===== src/rtl/ray_gen.sv =====
// Camera ray generator: walks a width x height raster row-major and writes one ray per pixel
// into a FIFO (out_wr_en/out_full). Optional pixel tags on out_px/out_py under RAY_GEN_PIXEL_TAG_EN.
module ray_gen #(
    parameter int D_BITS = 32,
    parameter int Q_BITS = 16,
    parameter int W_BITS = 10,
    parameter int H_BITS = 10
) (
    input  logic                   clock,
    input  logic                   reset,
    input  logic                   start,
    input  logic [W_BITS-1:0]      width,
    input  logic [H_BITS-1:0]      height,
    input  logic [2:0][D_BITS-1:0] cam_origin,
    input  logic [2:0][D_BITS-1:0] dir_base,
    input  logic [2:0][D_BITS-1:0] step_x,
    input  logic [2:0][D_BITS-1:0] step_y,
    input  logic                   out_full,
    output logic                   out_wr_en,
    output logic [2:0][D_BITS-1:0] origin,
    output logic [2:0][D_BITS-1:0] dir,
    output logic                   busy,
    output logic                   done,
`ifdef RAY_GEN_PIXEL_TAG_EN
    output logic [W_BITS-1:0]      out_px,
    output logic [H_BITS-1:0]      out_py,
`endif
    output logic [1:0]             state_dbg
);

    typedef enum logic [1:0] {
        IDLE = 2'd0,
        RUN  = 2'd1,
        DONE = 2'd2
    } state_t;

    localparam logic [W_BITS-1:0] W_ONE = W_BITS'(1);
    localparam logic [H_BITS-1:0] H_ONE = H_BITS'(1);

    // Q_BITS only documents the fixed-point format; every operation is a plain wrapping add.
    if (Q_BITS < 0 || Q_BITS >= D_BITS) begin : g_bad_q_bits
        $error("Q_BITS must lie in [0, D_BITS)");
    end

    state_t                   state;
    logic [W_BITS-1:0]        px;
    logic [H_BITS-1:0]        py;
    logic [W_BITS-1:0]        width_q;
    logic [H_BITS-1:0]        height_q;
    logic [2:0][D_BITS-1:0]   origin_q;
    logic [2:0][D_BITS-1:0]   step_x_q;
    logic [2:0][D_BITS-1:0]   step_y_q;
    logic [2:0][D_BITS-1:0]   cur_dir;
    logic [2:0][D_BITS-1:0]   row_dir;

    always_ff @(posedge clock) begin
        if (reset) begin
            state    <= IDLE;
            px       <= '0;
            py       <= '0;
            width_q  <= '0;
            height_q <= '0;
            origin_q <= '0;
            step_x_q <= '0;
            step_y_q <= '0;
            cur_dir  <= '0;
            row_dir  <= '0;
        end else begin
            case (state)
                IDLE: begin
                    if (start) begin
                        width_q  <= width;
                        height_q <= height;
                        origin_q <= cam_origin;
                        step_x_q <= step_x;
                        step_y_q <= step_y;
                        cur_dir  <= dir_base;
                        row_dir  <= dir_base;
                        px       <= '0;
                        py       <= '0;
                        state    <= (width == '0 || height == '0) ? DONE : RUN;
                    end
                end
                RUN: begin
                    // A write happens exactly when out_full is low; otherwise everything holds.
                    if (!out_full) begin
                        if (px != width_q - W_ONE) begin
                            px <= px + W_ONE;
                            for (int i = 0; i < 3; i++) begin
                                cur_dir[i] <= cur_dir[i] + step_x_q[i];
                            end
                        end else if (py != height_q - H_ONE) begin
                            px <= '0;
                            py <= py + H_ONE;
                            // Each component adds separately so carries never cross x/y/z.
                            for (int i = 0; i < 3; i++) begin
                                row_dir[i] <= row_dir[i] + step_y_q[i];
                                cur_dir[i] <= row_dir[i] + step_y_q[i];
                            end
                        end else begin
                            state <= DONE;
                        end
                    end
                end
                DONE: begin
                    state <= IDLE;
                end
                default: begin
                    state <= IDLE;
                end
            endcase
        end
    end

    // Outputs decode the registered state only; the data path is zero outside RUN.
    assign out_wr_en = (state == RUN) && !out_full;
    assign busy      = (state == RUN);
    assign done      = (state == DONE);
    assign origin    = (state == RUN) ? origin_q : '0;
    assign dir       = (state == RUN) ? cur_dir : '0;
    assign state_dbg = state;

`ifdef RAY_GEN_PIXEL_TAG_EN
    assign out_px = px;
    assign out_py = py;
`endif

endmodule


===== config.mk =====
export PLATFORM = ihp-sg13g2
export DESIGN_NAME = ray_gen
export DESIGN_NICKNAME = d
export VERILOG_FILES = /design/src/rtl/ray_gen.sv
export SDC_FILE = /design/constraint.sdc
export NUM_CORES = 2
export LEC_CHECK = 0
export BUFFER_PORTS_ARGS = -buffer_cell sg13g2_buf_2
export CORE_ASPECT_RATIO = 1.2
export CORE_UTILIZATION = 28
export DETAILED_ROUTE_END_ITERATION = 10
export PLACE_DENSITY_LB_ADDON = 0.1
export SKIP_LAST_GASP = 1
export SLEW_MARGIN = 20
export SYNTH_ARGS = -nofsm -noshare
export SYNTH_HDL_FRONTEND = slang
export SYNTH_SLANG_ARGS = --single-unit

===== constraint.sdc =====
create_clock -name clock -period 5.3 [get_ports clock]
set_clock_uncertainty 0.15 [all_clocks]
set_input_delay 0 -clock clock [delete_from_list [all_inputs] [get_ports clock]]
set_output_delay 0 -clock clock [all_outputs]
set_load 0.01 [all_outputs]

==> results_dict.tcl <==
set metrics [dict create \
    fmax_mhz 264 \
    tns_ps 0 \
    power.internal_mw 9.32 \
    worst-path-max-fanout 8 \
    outcome "finished with violations" \
    ys_ff_latch 522 \
    rrSetupSlack_ps 1520 \
    seq_power_share_pct 49.5 \
    finalSetupViolations 0 \
    cts_tree "built" \
    synth-main-ff-cell "dfrbpq_1" \
    drive_above_1_share_pct 11.0 \
    ys_seq_area_share_pct 38.0 \
    drc 0 \
    netlist_instances 5073 \
    dr.pass1.iters 5 \
    hp-class "in2reg" \
    ys_types 41 \
    crit_arrival_ps 3880 \
    final_max_slew_viol_count 0 \
    worstSetupStartpointType "register" \
    drv_cap 0 \
    seqCellArea_sq_um 25600 \
    synth_area_sq_um 67200 \
    nets 7048 \
    insertion_delay_ps 360 \
    crit_path_end "row_dir[84]" \
    combPwrFrac_pct 16.6 \
    violations "fanout limit" \
    path_clk_slew_ps 30 \
    vias 37100 \
    finalCritPeriodShare_pct 71.4 \
    cts-htree-levels 4 \
    postRouteAntennaNets 0 \
    cts_sinks 522 \
    clockBufferDepth 3 \
    viasPerCell 5.57 \
    ys_warn_count 1 \
    fp-row-count 141 \
    power_frac_clock_pct 33.9 \
    timing.rr.start "width_q[0]" \
    multiInputGateArea_sq_um 34700 \
    cp-end-kind "register" \
    post_drt_wl_per_cell_um 31.3 \
    die_width_um 482 \
    n_fill_cell 15500 \
    start_util_pct 28.2 \
    tap_cells 0 \
    rsz0062_at_grt "false" \
    crit_type "reg2reg" \
    final_cells 6653 \
    core_sq_um 238000 \
    drtIter0Drc 1635 \
    grt_pass1_wl_um 299000 \
    grt_max_degree 17 \
    drv_fanout 1 \
    dp.cells 5855 \
    antenna_found_initial 1 \
    antenna_cells 0 \
    grtUsageTotal_pct 9.56 \
    r2r-end "row_dir[84]" \
    switching_share_pct 22.9 \
    finalHoldViolations 0 \
    reg2regPathDepth 14 \
    post-route-min-period_ps 3780 \
    num_io_pins 605 \
    dp_hpwl_um 168000 \
    p_per_area_nw_per_um2 136 \
    numCtsBuffers 83 \
    critPathRequiredTime_ps 5390 \
    wl_um 208000 \
    switchingPower_mw 2.77 \
    grt_pass1_vias 39500 \
    finalWeightedCongestion 0.590 \
    numPortBuffers 604 \
    die_y_um 572 \
    maxSlewHeadroom_pct 70.1 \
    startpoint "width_q[0]" \
    vdd_drop_max_mv 4.23 \
    overflow 0 \
    die_area_sq_um 276000 \
    root_buffer "buf_16" \
    p_leak_nw 9830 \
    tightest_slew_ps 750 \
    synth.avg_cell_area_sq_um 13.3 \
    area_growth_syn_to_layout_pct 32.2 \
]
## what timing repair did
action,CTS,global route
resized for setup,0,0
hold buffers,699,1
endpoints found under the hold margin,501,1
setup buffers,0,0
## worst max-delay path: stages, from the launching register on
cell and delay [ps]:
dfrbpq_1 200, or4_1 300, nor4_1 190, nand2b_1 110
mux2_1 150, nand2_1 100, nor3_1 250, nor2_1 300
nor2_1 570, buf_1 300, buf_1 200, buf_1 210
o21ai_1 80, a221oi_1 150, dlygate4sd3_1 400
## cells in the mapped netlist (76+ instances only)
cell type / instances / area, sq um
nor2_1: 445 / 3230
xor2_1: 109 / 1580
a21o_1: 76 / 965
and2_1: 239 / 2170
inv_1: 133 / 724
dfrbpq_1: 522 / 25600
o21ai_1: 316 / 2870
xnor2_1: 238 / 3450
nor3_1: 129 / 1170
a21oi_1: 582 / 5280
a22oi_1: 104 / 1130
nand3_1: 94 / 853
a221oi_1: 88 / 1280
buf_1: 589 / 4270
nand2_1: 920 / 6680
## logic make-up (layout without fill, tap and decap cells)
family	Yosys count	in the layout	share of synthesized area (%)
buffers and inverters	858	1917	10.4
AO/OA/AOI/OAI	1175	1175	17.3
AND/OR/NAND/NOR	2150	2150	26.2
XOR/XNOR	347	347	7.49
other	1	522	0.0108
multiplexers	20	20	0.540
flip-flops	522	522	38.0
## cell type report
| cell class | count | share of cell area [%] |
|---|---|---|
| Sequential cell | 522 | 28.8 |
| Timing Repair Buffer | 1685 | 22.1 |
| Multi-Input combinational cell | 3692 | 39.0 |
| Tie cell | 522 | 4.26 |
| Clock buffer | 98 | 5.00 |
| Inverter | 134 | 0.823 |
## power groups by stage
stage                     clock network [mW]  logic [mW]  registers, mW
after floorplan                            0        1.34           5.81
after global placement                     0        1.68           6.03
after detailed placement                   0        1.68           6.03
after CTS                               4.17        2.01           5.99
after global routing                    4.33        2.24           6.03
final                                   4.11        2.01           5.99
## routing by layer
metal	routed length (um)	global-route usage (%)
Metal4	2570	0.0623
Metal3	115000	19.2
Metal2	90600	18.7
Metal5	60	0
## stage by stage
step,total power [mW],instance area (sq um),hold slack (ps),worst slack (ps),util (%)
floorplan,7.15,71000,-106,2660,-
global placement,7.72,73000,21.1,1660,30.7
finish,12.1,88900,78.6,1520,37.3
detailed placement,7.72,73000,25.3,1720,30.7
global route,12.6,88900,2.75,1170,37.3
CTS,12.2,88900,0.954,1480,37.3
## flip-flops by register name, summed over array words and instances (netlist names)
signal / count
step_y_q: 96
height_q: 10
state_dbg: 2
origin_q: 96
row_dir: 96
py: 10
cur_dir: 96
px: 10
step_x_q: 96
width_q: 10
## layout by cell type, fill, tap and decap left out, types with 5 or more instances in the layout
master	n
nor3_1	129
inv_1	133
a21o_1	76
a22oi_1	104
nor2b_1	36
buf_2	606
buf_16	98
and2_1	239
nor2_1	445
nor4_2	5
mux2_1	20
nand2b_1	48
dlygate4sd3_1	700
nand2_1	920
tiehi	522
and3_1	15
nand3_1	94
o21ai_1	316
dfrbpq_1	522
xor2_1	109
and4_1	7
nor3_2	6
nand3b_1	17
a221oi_1	88
nor4_1	48
or2_1	54
a21oi_1	582
xnor2_1	238
or4_1	10
buf_1	378
or3_1	24
nand4_1	45
a21oi_2	6
## worst min path at each step
stage | slack [ps] | depth (start not counted) | to | from
finish | 80 | 4 | step_y_q[46] | step_y[46]
global route | 3 | 4 | row_dir[71] | dir_base[71]
CTS | 1 | 4 | step_y_q[55] | step_y[55]
detailed placement | 30 | 3 | origin_q[15] | cam_origin[15]
global placement | 20 | 3 | step_x_q[26] | step_x[26]
floorplan | -110 | 1 | out_wr_en | out_full
Power figures use the tool's default switching activity.
